--- src/rtl/pattern_vg_pkg.sv ---
// Shared definitions for the pattern_vg_ext test-pattern generator.
//   - Pattern code constants (codes 8..255 behave as passthrough).
//   - Colour-bar table: {r,g,b} component enables, bar 0 first.
//   - pix_max(): all-ones value of a colour channel of a given width.
package pattern_vg_pkg;

    localparam logic [7:0] PAT_PASS    = 8'd0;
    localparam logic [7:0] PAT_BORDER  = 8'd1;
    localparam logic [7:0] PAT_MOIRE_X = 8'd2;
    localparam logic [7:0] PAT_MOIRE_Y = 8'd3;
    localparam logic [7:0] PAT_HRAMP   = 8'd4;
    localparam logic [7:0] PAT_VRAMP   = 8'd5;
    localparam logic [7:0] PAT_BARS    = 8'd6;
    localparam logic [7:0] PAT_CHECK   = 8'd7;

    // white, yellow, cyan, green, magenta, red, blue, black
    localparam logic [0:7][2:0] BAR_RGB = {3'b111, 3'b110, 3'b011, 3'b010,
                                           3'b101, 3'b100, 3'b001, 3'b000};

    function automatic int unsigned pix_max(input int unsigned bits);
        return (bits >= 32'd32) ? 32'hFFFF_FFFF : ((32'd1 << bits) - 32'd1);
    endfunction

endpackage

--- src/rtl/pattern_vg_ramp_acc.sv ---
// Fixed-point ramp accumulator.
//   clk_in, reset : pixel clock, async active-low reset
//   load/load_val : current pixel sees load_val instead of the stored value
//   clr           : current pixel sees 0 (takes priority over load)
//   add           : store current value + step for the next pixel
//   step          : increment, ACC_W bits with FRAC_W fractional bits
//   level         : integer part of the value for the current pixel
// The accumulator wraps modulo 2^ACC_W; no saturation.
module pattern_vg_ramp_acc #(
    parameter int ACC_W  = 20,
    parameter int FRAC_W = 12
) (
    input  logic                     clk_in,
    input  logic                     reset,
    input  logic                     load,
    input  logic [ACC_W-1:0]         load_val,
    input  logic                     clr,
    input  logic                     add,
    input  logic [ACC_W-1:0]         step,
    output logic [ACC_W-FRAC_W-1:0]  level
);

    logic [ACC_W-1:0] acc_q;
    logic [ACC_W-1:0] val;

    // Load/clear act on the pixel being presented, so the first pixel of a
    // line (or frame) already sees the restarted ramp.
    always_comb begin
        if (clr)       val = '0;
        else if (load) val = load_val;
        else           val = acc_q;
    end

    assign level = val[ACC_W-1:FRAC_W];

    always_ff @(posedge clk_in or negedge reset) begin
        if (!reset)   acc_q <= '0;
        else if (add) acc_q <= val + step;
        else          acc_q <= val;
    end

endmodule

--- src/rtl/pattern_vg_ext.sv ---
// Second-generation video test-pattern generator, fixed 2-cycle pipeline.
//   clk_in, reset                  : pixel clock, async active-low reset
//   x, y, vn_in, hn_in, dn_in      : raster position and syncs/data enable
//   r_in, g_in, b_in               : upstream pixel
//   total_active_pix/lines         : active raster size
//   pattern                        : requested code, latched at frame start
//   ramp_step, ramp_mask           : ramp increment and {r,g,b} enables
//   check_log2, anim_en            : checker square size, scroll enable
//   vn_out, hn_out, den_out        : syncs delayed by 2
//   r_out, g_out, b_out            : generated pixel
//   pattern_cur                    : code in effect for the output pixel
// Stage 1 registers inputs plus per-pixel flags, ramp levels and bar index;
// stage 2 selects the colour.
module pattern_vg_ext
    import pattern_vg_pkg::*;
#(
    parameter int B               = 8,
    parameter int X_BITS          = 13,
    parameter int Y_BITS          = 13,
    parameter int FRACTIONAL_BITS = 12,
    parameter int FRAME_CNT_BITS  = 8
) (
    input  logic                         clk_in,
    input  logic                         reset,
    input  logic [X_BITS-1:0]            x,
    input  logic [Y_BITS-1:0]            y,
    input  logic                         vn_in,
    input  logic                         hn_in,
    input  logic                         dn_in,
    input  logic [B-1:0]                 r_in,
    input  logic [B-1:0]                 g_in,
    input  logic [B-1:0]                 b_in,
    input  logic [X_BITS-1:0]            total_active_pix,
    input  logic [Y_BITS-1:0]            total_active_lines,
    input  logic [7:0]                   pattern,
    input  logic [B+FRACTIONAL_BITS-1:0] ramp_step,
    input  logic [2:0]                   ramp_mask,
    input  logic [3:0]                   check_log2,
    input  logic                         anim_en,
    output logic                         vn_out,
    output logic                         hn_out,
    output logic                         den_out,
    output logic [B-1:0]                 r_out,
    output logic [B-1:0]                 g_out,
    output logic [B-1:0]                 b_out,
    output logic [7:0]                   pattern_cur
);

    localparam int STAGES = 2;
    localparam int ACC_W  = B + FRACTIONAL_BITS;
    localparam int CW     = (X_BITS > Y_BITS) ? X_BITS : Y_BITS;
    localparam logic [B-1:0] MAXV = B'(pix_max(B));

    typedef struct packed {
        logic [7:0]   pat;
        logic [B-1:0] r;
        logic [B-1:0] g;
        logic [B-1:0] b;
        logic         border;
        logic         mx;
        logic         my;
        logic         chk;
        logic [B-1:0] hval;
        logic [B-1:0] vval;
        logic [2:0]   bar;
        logic [2:0]   mask;
    } s1_t;

    // {vn, hn, dn} per stage
    logic [STAGES:1][2:0] sync_pipe;

    logic                      frame_start;
    logic [7:0]                pattern_q, pat_eff;
    logic [FRAME_CNT_BITS-1:0] frame_cnt_q, frame_cnt;
    logic                      last_pix, last_line;
    logic [B-1:0]              hval, vval;
    logic [X_BITS-1:0]         xs;
    logic                      chk;
    logic [X_BITS-1:0]         bw;
    logic [X_BITS-1:0]         bar_pos_q, bar_pos_cur, bar_pos_nxt;
    logic [2:0]                bar_idx_q, bar_idx_cur, bar_idx_nxt, bar_sel;
    s1_t                       s1_d, s1_q;
    logic [B-1:0]              r_d, g_d, b_d;
    logic [2:0]                bar_rgb;

    // ---------------------------------------------------------------- stage 1
    assign frame_start = dn_in && (x == '0) && (y == '0);
    assign pat_eff     = frame_start ? pattern : pattern_q;
    // The counter advances on the frame-start pixel itself so the whole frame
    // scrolls by one consistent offset.
    assign frame_cnt   = frame_start ? frame_cnt_q + FRAME_CNT_BITS'(1) : frame_cnt_q;
    assign last_pix    = (x == total_active_pix - X_BITS'(1));
    assign last_line   = (y == total_active_lines - Y_BITS'(1));

    pattern_vg_ramp_acc #(.ACC_W(ACC_W), .FRAC_W(FRACTIONAL_BITS)) u_hacc (
        .clk_in   (clk_in),
        .reset    (reset),
        .load     (x == '0),
        .load_val ('0),
        .clr      (1'b0),
        .add      (dn_in),
        .step     (ramp_step),
        .level    (hval)
    );

    pattern_vg_ramp_acc #(.ACC_W(ACC_W), .FRAC_W(FRACTIONAL_BITS)) u_vacc (
        .clk_in   (clk_in),
        .reset    (reset),
        .load     (1'b0),
        .load_val ('0),
        .clr      (frame_start),
        .add      (dn_in && last_pix),
        .step     (ramp_step),
        .level    (vval)
    );

    // Checker bit: bit check_log2 of (xs XOR y), out-of-range sizes give 0.
    assign xs  = x + (anim_en ? X_BITS'(frame_cnt) : X_BITS'(0));
    assign chk = |((CW'(xs) ^ CW'(y)) & (CW'(1) << check_log2));

    // Colour bars: position counter within the current bar plus a saturating
    // bar index, both restarting at x==0. Avoids a divider.
    assign bw          = total_active_pix >> 3;
    assign bar_pos_cur = (x == '0) ? '0 : bar_pos_q;
    assign bar_idx_cur = (x == '0) ? 3'd0 : bar_idx_q;
    assign bar_sel     = (bw == '0) ? 3'd7 : bar_idx_cur;

    always_comb begin
        bar_pos_nxt = bar_pos_cur;
        bar_idx_nxt = bar_idx_cur;
        if (dn_in) begin
            if (bar_pos_cur == bw - X_BITS'(1)) begin
                bar_pos_nxt = '0;
                if (bar_idx_cur != 3'd7) bar_idx_nxt = bar_idx_cur + 3'd1;
            end else begin
                bar_pos_nxt = bar_pos_cur + X_BITS'(1);
            end
        end
    end

    always_comb begin
        s1_d        = '0;
        s1_d.pat    = pat_eff;
        s1_d.r      = r_in;
        s1_d.g      = g_in;
        s1_d.b      = b_in;
        s1_d.border = (x == '0) || (y == '0) || last_pix || last_line;
        s1_d.mx     = x[0];
        s1_d.my     = y[0];
        s1_d.chk    = chk;
        s1_d.hval   = hval;
        s1_d.vval   = vval;
        s1_d.bar    = bar_sel;
        s1_d.mask   = ramp_mask;
    end

    always_ff @(posedge clk_in or negedge reset) begin
        if (!reset) begin
            pattern_q   <= '0;
            frame_cnt_q <= '0;
            bar_pos_q   <= '0;
            bar_idx_q   <= '0;
            s1_q        <= '0;
            sync_pipe   <= '0;
        end else begin
            if (frame_start) pattern_q <= pattern;
            frame_cnt_q  <= frame_cnt;
            bar_pos_q    <= bar_pos_nxt;
            bar_idx_q    <= bar_idx_nxt;
            s1_q         <= s1_d;
            sync_pipe[1] <= {vn_in, hn_in, dn_in};
            for (int i = 2; i <= STAGES; i++) sync_pipe[i] <= sync_pipe[i-1];
        end
    end

    // ---------------------------------------------------------------- stage 2
    always_comb begin
        bar_rgb = BAR_RGB[s1_q.bar];
        r_d = s1_q.r;
        g_d = s1_q.g;
        b_d = s1_q.b;
        case (s1_q.pat)
            PAT_BORDER: begin
                if (s1_q.border) begin
                    r_d = MAXV; g_d = MAXV; b_d = MAXV;
                end
            end
            PAT_MOIRE_X: begin
                r_d = s1_q.mx ? MAXV : '0;
                g_d = s1_q.mx ? MAXV : '0;
                b_d = s1_q.mx ? MAXV : '0;
            end
            PAT_MOIRE_Y: begin
                r_d = s1_q.my ? MAXV : '0;
                g_d = s1_q.my ? MAXV : '0;
                b_d = s1_q.my ? MAXV : '0;
            end
            PAT_HRAMP: begin
                r_d = s1_q.mask[2] ? s1_q.hval : '0;
                g_d = s1_q.mask[1] ? s1_q.hval : '0;
                b_d = s1_q.mask[0] ? s1_q.hval : '0;
            end
            PAT_VRAMP: begin
                r_d = s1_q.mask[2] ? s1_q.vval : '0;
                g_d = s1_q.mask[1] ? s1_q.vval : '0;
                b_d = s1_q.mask[0] ? s1_q.vval : '0;
            end
            PAT_BARS: begin
                r_d = bar_rgb[2] ? MAXV : '0;
                g_d = bar_rgb[1] ? MAXV : '0;
                b_d = bar_rgb[0] ? MAXV : '0;
            end
            PAT_CHECK: begin
                r_d = s1_q.chk ? MAXV : '0;
                g_d = s1_q.chk ? MAXV : '0;
                b_d = s1_q.chk ? MAXV : '0;
            end
            default: ;
        endcase
        // Only pure passthrough forwards blanking-interval data.
        if (!sync_pipe[1][0] && (s1_q.pat != PAT_PASS)) begin
            r_d = '0; g_d = '0; b_d = '0;
        end
    end

    always_ff @(posedge clk_in or negedge reset) begin
        if (!reset) begin
            r_out       <= '0;
            g_out       <= '0;
            b_out       <= '0;
            pattern_cur <= '0;
        end else begin
            r_out       <= r_d;
            g_out       <= g_d;
            b_out       <= b_d;
            pattern_cur <= s1_q.pat;
        end
    end

    assign {vn_out, hn_out, den_out} = sync_pipe[STAGES];

endmodule

--- config.mk ---
export PLATFORM = asap7
export DESIGN_NAME = pattern_vg_ext
export DESIGN_NICKNAME = d
export VERILOG_FILES = /design/src/rtl/pattern_vg_pkg.sv /design/src/rtl/pattern_vg_ramp_acc.sv /design/src/rtl/pattern_vg_ext.sv
export SDC_FILE = /design/constraint.sdc
export NUM_CORES = 1
export LEC_CHECK = 0
export BUFFER_PORTS_ARGS = -buffer_cell BUFx2_ASAP7_75t_R
export CAP_MARGIN = 20
export CORE_MARGIN = 1
export CORE_UTILIZATION = 55
export CORNER = BC
export DETAILED_ROUTE_END_ITERATION = 8
export GPL_TIMING_DRIVEN = 0
export PLACE_DENSITY = 0.8
export REMOVE_ABC_BUFFERS = 1
export SETUP_SLACK_MARGIN = 2.0
export SYNTH_ARGS = -nofsm -noshare
export SYNTH_HDL_FRONTEND = slang
export SYNTH_HIERARCHICAL = 1
export SYNTH_MINIMUM_KEEP_SIZE = 0
export SYNTH_SLANG_ARGS = --single-unit
--- constraint.sdc ---
# times in ps, capacitances in fF
create_clock -name clk_in -period 520 [get_ports clk_in]
set_input_delay 52 -clock clk_in [delete_from_list [all_inputs] [get_ports clk_in]]
set_output_delay 52 -clock clk_in [all_outputs]
set_load 2 [all_outputs]
Word-level counts from Yosys, hierarchy flattened
Memories as Yosys holds them, arrays and structs flattened.
Index checks and enable logic that the tools add are counted.
{"block": "op_classes", "mul": 0, "muxes": 38, "n_lt_le_gt_ge": 1, "n_bitwise": 3, "add_sub_neg": 9, "shifts": 1, "reduce_logical": 13, "eq_ne": 11, "div": 0}
{"op": "$mux W8", "n": 21}
{"op": "$pmux W8 S7", "n": 3}
{"op": "$mux W20", "n": 4}
{"op": "$add A20 B20 Y20", "n": 2}
{"op": "$eq A13 B13 Y1", "n": 3}
{"op": "$logic_not A13 Y1", "n": 3}
{"op": "$mux W13", "n": 3}
{"op": "$eq A8 B3 Y1 const B", "n": 4}
{"op": "$sub A13 B1 Y13 const B", "n": 2}
{"op": "$mux W3", "n": 7}
{"op": "$eq A8 B2 Y1 const B", "n": 2}
{"op": "$add A13 B1 Y13 const B", "n": 1}
{"op": "$add A13 B8 Y13", "n": 1}
{"op": "$and A13 B13 Y13", "n": 1}
{"op": "$reduce_or A13 Y1", "n": 1}
{"op": "$shl A1 B4 Y13 const A", "n": 1}
{"op": "$xor A13 B13 Y13", "n": 1}
{"op": "$sub A10 B1 Y11 const B", "n": 1}
{"op": "$add A8 B1 Y8 const B", "n": 1}
{"op": "$eq A8 B1 Y1 const B", "n": 1}
{"op": "$reduce_bool A8 Y1", "n": 1}
{"op": "$ge A4 B4 Y1 const B", "n": 1}
{"op": "$logic_and A1 B1 Y1", "n": 4}
{"op": "$not A3 Y4", "n": 1}
{"op": "4 further kinds", "n": 6}
{"block": "totals", "mem_count": 1, "mem_bits_ro": 24, "latchBits": 0, "out_inout_bits": 35, "inputBits": 117, "regBits": 160, "mem_bits_rw": 0}
{"name": "(name not given)", "words": 8, "word_bits": 3, "rd": 1, "rd_ports_with_merged_regs": 0, "write_ports": 0, "line": "pattern_vg_ext.sv:178", "source": "bar_rgb = BAR_RGB[s1_q.bar];"}

Longest topological paths before layout
Gate-level depths: netlist of the first run.
{"block": "depth", "depth_word": 9, "depth_mapped": 22}

Hierarchy
Netlist of the first run, hierarchy kept.
{"module": "pattern_vg_ext", "instances": 1, "cells_per_inst": 758, "seq_area_each_um2": 45.490, "area_each_um2": 111.697}
{"module": "pattern_vg_ramp_acc", "instances": 2, "cells_per_inst": 307, "seq_area_each_um2": 7.582, "area_each_um2": 39.162}

Least setup slack after synthesis of the first run
OpenSTA, ideal clock, no wires.
{"block": "synth_timing", "path_kind": "input to register", "startpoint": "input port x[6]", "endpoint": "register u_vacc.acc_q[18]", "setup_ps": 14.7, "t_arrival_ps": 507.5, "setup_slack_ps": -2.2, "path_stages": 22, "path_buffers": 6, "required_time_ps": 505.3, "cell_sequence": "BUFx3 -> OR4x2 -> OR3x1 -> BUFx3 -> INVx2 -> BUFx2 -> BUFx2 -> AND3x1 -> BUFx4f -> INVx2 -> OA211x2 -> BUFx3 -> FAx1 -> INVx1 -> MAJx2 -> AO211x2 -> AO31x2 -> AO21x2 -> AO21x2 -> AND5x1 -> OR5x1 -> XOR2x2"}
{"block": "synth_between", "elab_chain_cells": 6, "word_cells_on_any_way": 8, "classes_between": "1 x add/sub; 1 x eq/ne; 2 x mux; 4 x reduce/logical"}
{"item": "from (decl)", "line": "pattern_vg_ext.sv:25", "source": "input logic [X_BITS-1:0] x,"}
{"item": "$logic_not A13 Y1 *", "line": "pattern_vg_ext.sv:87", "source": "assign frame_start = dn_in && (x == '0) && (y == '0);"}
{"item": "$logic_and A1 B1 Y1 * (2 in a row)", "line": "pattern_vg_ext.sv:87"}
{"item": "net frame_start", "line": "pattern_vg_ext.sv:72", "source": "logic frame_start;"}
{"item": "$mux W20 *", "line": "pattern_vg_ramp_acc.sv:29", "source": "if (clr) val = '0;"}
{"item": "$add A20 B20 Y20", "line": "pattern_vg_ramp_acc.sv:38", "source": "else if (add) acc_q <= val + step;"}
{"item": "$mux W20 *", "line": "pattern_vg_ramp_acc.sv:38"}
{"item": "to (signal assigned)", "line": "pattern_vg_ramp_acc.sv:38"}
{"item": "to (signal assigned)", "line": "pattern_vg_ramp_acc.sv:39", "source": "else acc_q <= val;"}
{"item": "to (decl)", "line": "pattern_vg_ramp_acc.sv:23", "source": "logic [ACC_W-1:0] acc_q;"}
Mark *: on every way through the listed nets, which the timed path passes. The rest lies on a longest branch.
A chain may end at the register's enable or synchronous reset.

Worst setup path in the final report of the first run
{"block": "layout_timing", "startpoint": "input port x[0]", "endpoint": "register u_vacc.acc_q[18]"}
Same word-level chain as after synthesis.

==> summary.md, run 1 <==
| Metric | Value |
|---|---|
| Post-route insts no fill | `approximately 1.9k` |
| Fin Setup TNS | `0 ps` |
| GPL Wtd Cong | `a little under 0.6` |
| Fraction of registers with async set/reset | `100%` |
| Dominant cell type by area after synthesis | `DFFASRHQNx1` |
| Tcrit/Tclk final | `between 90% and 100%` |
| Worst skew pair latency | `between 60 and 70 ps` |
| CP max-delay cell | `OA211x2` |
| PortBufs | `151` |
| Skew final | `approximately 4.8 ps` |
| Synth top area share | `about a third` |
| Max clock buf depth | `2` |
| Grt ovf | `0` |
| First drt pass iteration count | `4` |
| Synth Warn # | `34` |
| Sink Count | `160` |
| Tmin final | `just under 500 ps` |
| Global-route wire length before repair | `roughly 6000 um` |
| Avg WL per Cell | `approximately 2.0 um` |
| DR WL M3 | `slightly below 2000 um` |
| Synth cell types | `between 50 and 60` |
| Net count, final | `roughly 1.9k` |
| Final core occ | `between 60% and 70%` |
| Die H | `just over 20 um` |
| Ys flop type | `DFFASRHQNx1` |
| Final setup fails | `0` |
| Pleak | `between 0.1 and 0.15 uW` |
| Mapped Avg Cell Area | `about 0.14 um2` |
| Core region area | `roughly 340 um2` |
| Die area | `between 400 and 500 um2` |
| RSZ-0062 raised after global routing | `no` |
| Synth area leaders | `DFFASRHQNx1 (32%), XNOR2x2 (8.3%), XOR2x2 (4.4%), AND2x2 (4.0%), AO21x1 (3.7%)` |
| Io pins | `~150` |
| Antenna Cells | `0` |
| FF-to-FF Start | `frame_cnt_q[1]` |
| Clk pwr share | `28.6%` |
| H-Tree Depth | `4` |
| Largest net degree at the start of global routing | `59` |
| Cell-internal power | `around 1000 uW` |
| Worst setup path category | `input port to register` |
| Worst Max-Slew Pin Slew | `approximately 170 ps` |
| Vias in the first global route | `around 13k` |
| Dpl cells | `between 1.5k and 2k` |
| HPWL Detailed | `between 2000 and 3000 um` |
| Sequential Power Share | `between 30% and 40%` |
| Sw Ratio | `roughly a third` |
| Hold Vio Cnt, Final | `0` |
| Final Power | `~1500 uW` |
| CTS tree | `done` |
| Die width | `20.6 um` |
| Initial Utilization | `55.9%` |
| Hold_sp | `pattern[1]` |
| P&R area growth vs syn | `15.1%` |
| Crit path capture type | `register` |
| Fmax achieved | `around 2000 MHz` |
| Num CTS Buffers | `17` |
| CP cell instances | `BUFx2 > BUFx2 > OR4x1 > OR3x2 > INVx6 > AND3x2 > INVx3 > OA211x2 > FAx1 > INVx1 > MAJx2 > AO211x2 > AO31x2 > AO21x2 > AO21x2 > AND5x1 > OR5x1 > XOR2x2` |
| Crit Path Max Fanout | `31` |
| Post-synth top cells | `DFFASRHQNx1 (160), INVx1 (132), XNOR2x2 (98), AND2x2 (87)` |
| Crit path max-delay family | `simple AND/OR/NAND/NOR gates` |
| Pwr/cell area | `approximately 7000 nW/um2` |
| Initial DRC Count | `around 350` |
| Max-Cap Viols | `0` |
| Crit path launch type | `input port` |
| Number of buffers and inverters on the critical path | `5` |
| Status | `finished clean` |
| Share of layout cells above drive strength 1 | `between 40% and 50%` |
| Routed M4 length | `between 300 and 400 um` |
| CP Launch Point | `x[0]` |
| Vias after detailed routing | `13.8k` |
| Peak supply drop | `2.95 mV` |
| Post-DRT Antenna Nets | `0` |
| Yosys reg bits | `160` |
| Mapped Area | `190 um2` |
| Vias/cell | `around 7.3` |
| Final hold slack | `3.15 ps` |
| Clk slew on worst S/H paths | `approximately 13 ps` |
| Final routed DRC violation total | `0` |
| Comb power frac | `a little under two fifths` |
| Arrival @ worst endpoint | `539 ps` |
| M2 WL | `between 1000 and 1500 um` |
| Top-count cell post-synth | `DFFASRHQNx1` |
| Clock root cell | `BUFx4` |
| Worst Path Required | `between 500 and 600 ps` |
| Slew HR | `about 45%` |
| Register area share after synthesis | `31.9%` |
| Cell count after synthesis | `between 1k and 1.5k` |
| Sw Pwr | `about 500 uW` |
| HP Class | `input port to register` |
| Final Max Slew Viols | `0` |
| Slowest stage delay, CP | `roughly 44 ps` |
| Total Routing Usage GR | `between 10% and 20%` |
| Routed wire length | `~3800 um` |
| Cell Rows | `slightly below 70` |
| Setup bufs post-CTS | `0` |
-- registers in the layout, indices dropped and copies added (netlist names), 3 cells and up --
| signal | flops |
|---|---|
| s1_q | 58 |
| u_hacc/acc_q | 20 |
| u_vacc/acc_q | 20 |
| bar_pos_q | 13 |
| b_out | 8 |
| frame_cnt_q | 8 |
| g_out | 8 |
| pattern_cur | 8 |
| r_out | 8 |
| bar_idx_q | 3 |
| sync_pipe | 3 |
-- power groups by stage --
stage | combinational [uW] | clock (uW) | sequential, uW
after floorplan | 467 | 0 | 502
after global placement | 546 | 0 | 510
after detailed placement | 555 | 0 | 508
after CTS | 567 | 433 | 500
after global routing | 594 | 450 | 503
final | 571 | 429 | 500
-- stage by stage --
stage / worst slack [ps] / cell area [um2]
3_3_place_gp: -126 / 206
3_5_place_dp: -128 / 207
5_1_grt: 21.0 / 219
2_1_floorplan: -31.7 / 191
4_1_cts: 14.2 / 218
6_report: 28.2 / 219
-- layer usage --
metal / global-route usage [%] / part of all wire [%] / vias up
M7: 0 / 0 / -
M6: 0 / 0 / 0
M5: 2.80 / 3.2 / 0
M4: 2.24 / 9.4 / 102
M3: 23.3 / 51 / 784
M2: 24.9 / 36 / 7614
M1: - / - / 5264
-- cell usage in the layout, fill, tap and decap left out, types with 34 or more instances in the layout --
cell type and n:
DFFASRHQNx1 160, AND4x1 35, TIEHIx1 160, AND2x2 87, NAND2x1 80, OA21x2 63
BUFx2 219, AND3x1 48, XOR2x2 52, TIELOx1 42, OR3x1 55, OA211x2 48
XNOR2x2 98, INVx1 132, NOR2x1 56, AO21x1 80, OR2x2 34
-- path summary, 6_finish.rpt --
path / endpoint / slack (ps) / depth (start not counted)
max: u_vacc/acc_q[18] / 28 / 18
min: s1_q[51] / 3 / 2
max reg2reg: s1_q[22] / 136 / 14
min reg2reg: vn_out / 32 / 1
max in group asynchronous: bar_pos_q[7] / 393 / 4
min in group asynchronous: s1_q[48] / 8 / 2
-- final cells by class --
class                      count  area, um2
multi-input combinational    994        116
inverter                     138       6.20
fill                        1633        121
tie                          202       8.84
clock buffer                  19       3.67
timing repair buffer         222       16.9
timing repair inverter         1     0.0875
tap                          136       3.97
sequential                   160       60.7
clock inverter                13       2.68
-- what timing repair did --
item / 4_1_cts / 5_1_grt
endpoints found under the setup margin: 10 / 1
pin swaps: 0 / 0
hold buffers: 64 / 4
gates cloned: 1 / 0
gates resized for setup: 6 / 1
endpoints found under the hold margin: 35 / 4
-- kinds of logic after synthesis --
group,after synthesis,share of synthesized area (%)
buf+inv,214,7.05
compound gates,330,21.7
flops,160,31.9
fa+ha+maj,29,2.12
other cells,4,0.0921
simple gates,474,23.4
xor+xnor,161,13.7
(Power assumes the default switching activity.)
==> run 2, diff against run 1 <==
Settings changed: RECOVER_POWER from default to 100.
==> summary.md, run 2 (same netlist as run 1, synthesis figures left out) <==
| Metric | Value |
|---|---|
| P&R area growth vs syn | `14.7%` |
| Largest regs | `s1_q: 58 flops, u_hacc/acc_q: 20 flops, u_vacc/acc_q: 20 flops` |
| Area occupied by registers | `a little over 60 um2` |
| Clk pwr share | `28.7%` |
| Final setup fails | `0` |
| First drt pass iteration count | `4` |
| HPWL Detailed | `2830 um` |
| Status | `finished clean` |
| Number of cells on the worst hold path | `2` |
| Crit path max-delay family | `simple AND/OR/NAND/NOR gates` |
| Routed wire length | `3840 um` |
| Final hold slack | `3.19 ps` |
| Global routing's busiest layer | `M2` |
| Die area | `approximately 420 um2` |
| Number of buffers and inverters on the critical path | `5` |
| Cells on worst reg2reg path | `14` |
| FF-to-FF Start | `frame_cnt_q[1]` |
| Avg WL per Cell | `2.04 um` |
| Max reg flops | `58` |
| PortBufs | `between 150 and 200` |
| Most common cell after layout, fill and taps aside | `BUFx2` |
| Global-route wire length before repair | `just over 6000 um` |
| Max clock buf depth | `2` |
| GR M4 Demand/Resource | `2.24%` |
| Core region area | `about 340 um2` |
| Fillers | `between 1.5k and 2k` |
| Sw Pwr | `roughly 500 uW` |
| Tmin final | `roughly 500 ps` |
| Cell Rows | `68` |
| Peak supply drop | `~3.0 mV` |
| End of the worst hold path | `s1_q[51]` |
| Crit path launch type | `input port` |
| Final core occ | `64.1%` |
| Net count, final | `1,856` |
| Sequential Power Share | `around 33%` |
| Slowest stage delay, CP | `about 44 ps` |
| Vias/cell | `7.30` |
| RSZ-0062 raised after global routing | `no` |
| Arrival @ worst endpoint | `~540 ps` |
| Worst Path Required | `567 ps` |
| Cell-internal power | `between 900 and 1000 uW` |
| M2 Use GR | `24.9%` |
| Tcrit/Tclk final | `95.1%` |
| Post-DP Area | `approximately 210 um2` |
| Final Max Slew Viols | `0` |
| Num CTS Buffers | `17` |
| GPL Wtd Cong | `between 0.5 and 0.6` |
| Worst Max-Slew Pin Slew | `roughly 230 ps` |
| Hold_sp | `pattern[1]` |
| Largest net degree at the start of global routing | `59` |
| Slew HR | `approximately 28%` |
| Sw Ratio | `around a third` |
| Total Routing Usage GR | `between 10% and 20%` |
| Die width | `about 21 um` |
| Share of layout cells above drive strength 1 | `41.7%` |
| M3 GRT Util | `around a quarter` |
| Fin area | `218 um2` |
| Sink Count | `160` |
| Crit Reg-Reg Endpoint | `s1_q[22]` |
| Grt ovf | `0` |
| Fmax achieved | `2020 MHz` |
| CP max-delay cell | `OA211x2` |
| Multi-input gate area in the final layout | `around 120 um2` |
| Antenna Cells | `0` |
| Setup bufs post-CTS | `0` |
| Skew final | `slightly below 5 ps` |
| Clk slew on worst S/H paths | `13 ps` |
| Vias in the first global route | `12.8k` |
| Reg2reg setup slack | `136 ps` |
| Biggest register | `s1_q` |
| H-Tree Depth | `4` |
| Initial Utilization | `55.9%` |
| Vias after detailed routing | `13.8k` |
| Die H | `just over 20 um` |
| Clock root cell | `BUFx4` |
| CTS tree | `done` |
| Comb power frac | `37.9%` |
| Max-Cap Viols | `0` |
| Most frequent cells in the layout | `BUFx2 (223), DFFASRHQNx1 (160), TIEHIx1 (160), INVx1 (135), XNOR2x2 (98)` |
| Crit Path Max Fanout | `31` |
| Crit path capture type | `register` |
| Pwr/cell area | `a little under 7000 nW/um2` |
| Worst skew pair latency | `65 ps` |
| Post-DRT Antenna Nets | `0` |
| Final routed DRC violation total | `0` |
| CP cell instances | `BUFx2 > BUFx2 > OR4x1 > OR3x2 > INVx6 > AND3x2 > INVx3 > OA211x2 > FAx1 > INVx1 > MAJx2 > AO211x2 > AO31x2 > AO21x1 > AO21x1 > AND5x1 > OR5x1 > XOR2x2` |
| HP Class | `input port to register` |
| Initial DRC Count | `between 200 and 300` |
| Pleak | `0.126 uW` |
| Hold Vio Cnt, Final | `0` |
| Worst setup path category | `input port to register` |
| Io pins | `about 150` |
## run 2: changes by cell type in the layout (fill, tap and decap cells not counted)
cell / previous run / this run
AO21x1: 80 / 84
AO21x2: 4 / 0
BUFx2: 219 / 223
INVx1: 132 / 135
BUFx16f: 2 / 0
INVx2: 4 / 2
AND3x1: 48 / 49
AND3x2: 3 / 2
BUFx12f: 1 / 0
BUFx3: 1 / 0
INVx4: 4 / 3
OR4x1: 18 / 19
OR4x2: 5 / 4
## run 2: repair_timing
action	CTS	global route
endpoints found under the hold margin	35	4
hold buffers	64	4
cloned	1	0
endpoints found under the setup margin	10	1
gates resized for setup	6	1
## run 2: final cells by class
cell class	count	share of cell area (%)
clock buffer	19	1.69
multi-input combinational	994	53.1
clock inverter	13	1.23
tie	202	4.05
timing repair buffer	222	7.43
sequential	160	27.8
inverter	138	2.83
timing repair inverter	1	0.0201
tap	136	1.82
## run 2: power groups by stage
stage                     Combinational (uW)  Clock, uW  Sequential (uW)
final                                    568        430              500
after floorplan                          467          0              502
after detailed placement                 555          0              508
after CTS                                567        433              500
after global routing                     591        450              504
after global placement                   546          0              510
## run 2: worst max path at each step
stage | to | slack [ps] | start | cells after the start
finish | u_vacc/acc_q[18] | 25 | x[0] | 18
floorplan | u_vacc/acc_q[18] | -32 | x[4] | 16
global placement | u_vacc/acc_q[18] | -126 | x[7] | 17
global route | u_vacc/acc_q[18] | 17 | x[0] | 18
CTS | u_vacc/acc_q[18] | 14 | x[0] | 18
detailed placement | u_vacc/acc_q[18] | -128 | x[7] | 17
## run 2: per-stage QoR
step / setup WS (ps) / power (uW) / instances / TNS (ps)
floorplan: -31.7 / 969 / 1494 / -72.3
global placement: -126 / 1060 / 1781 / -1205
detailed placement: -128 / 1060 / 1784 / -1255
CTS: 14.2 / 1500 / 1881 / 0
global route: 16.6 / 1540 / 1885 / 0
finish: 25.3 / 1500 / 1885 / 0
## run 2: layer usage
layer / share of wire (%) / wire length, um
M7: 0 / 0
M6: 0 / 0
M5: 3.3 / 125
M4: 9.6 / 369
M3: 52 / 1980
M2: 36 / 1370
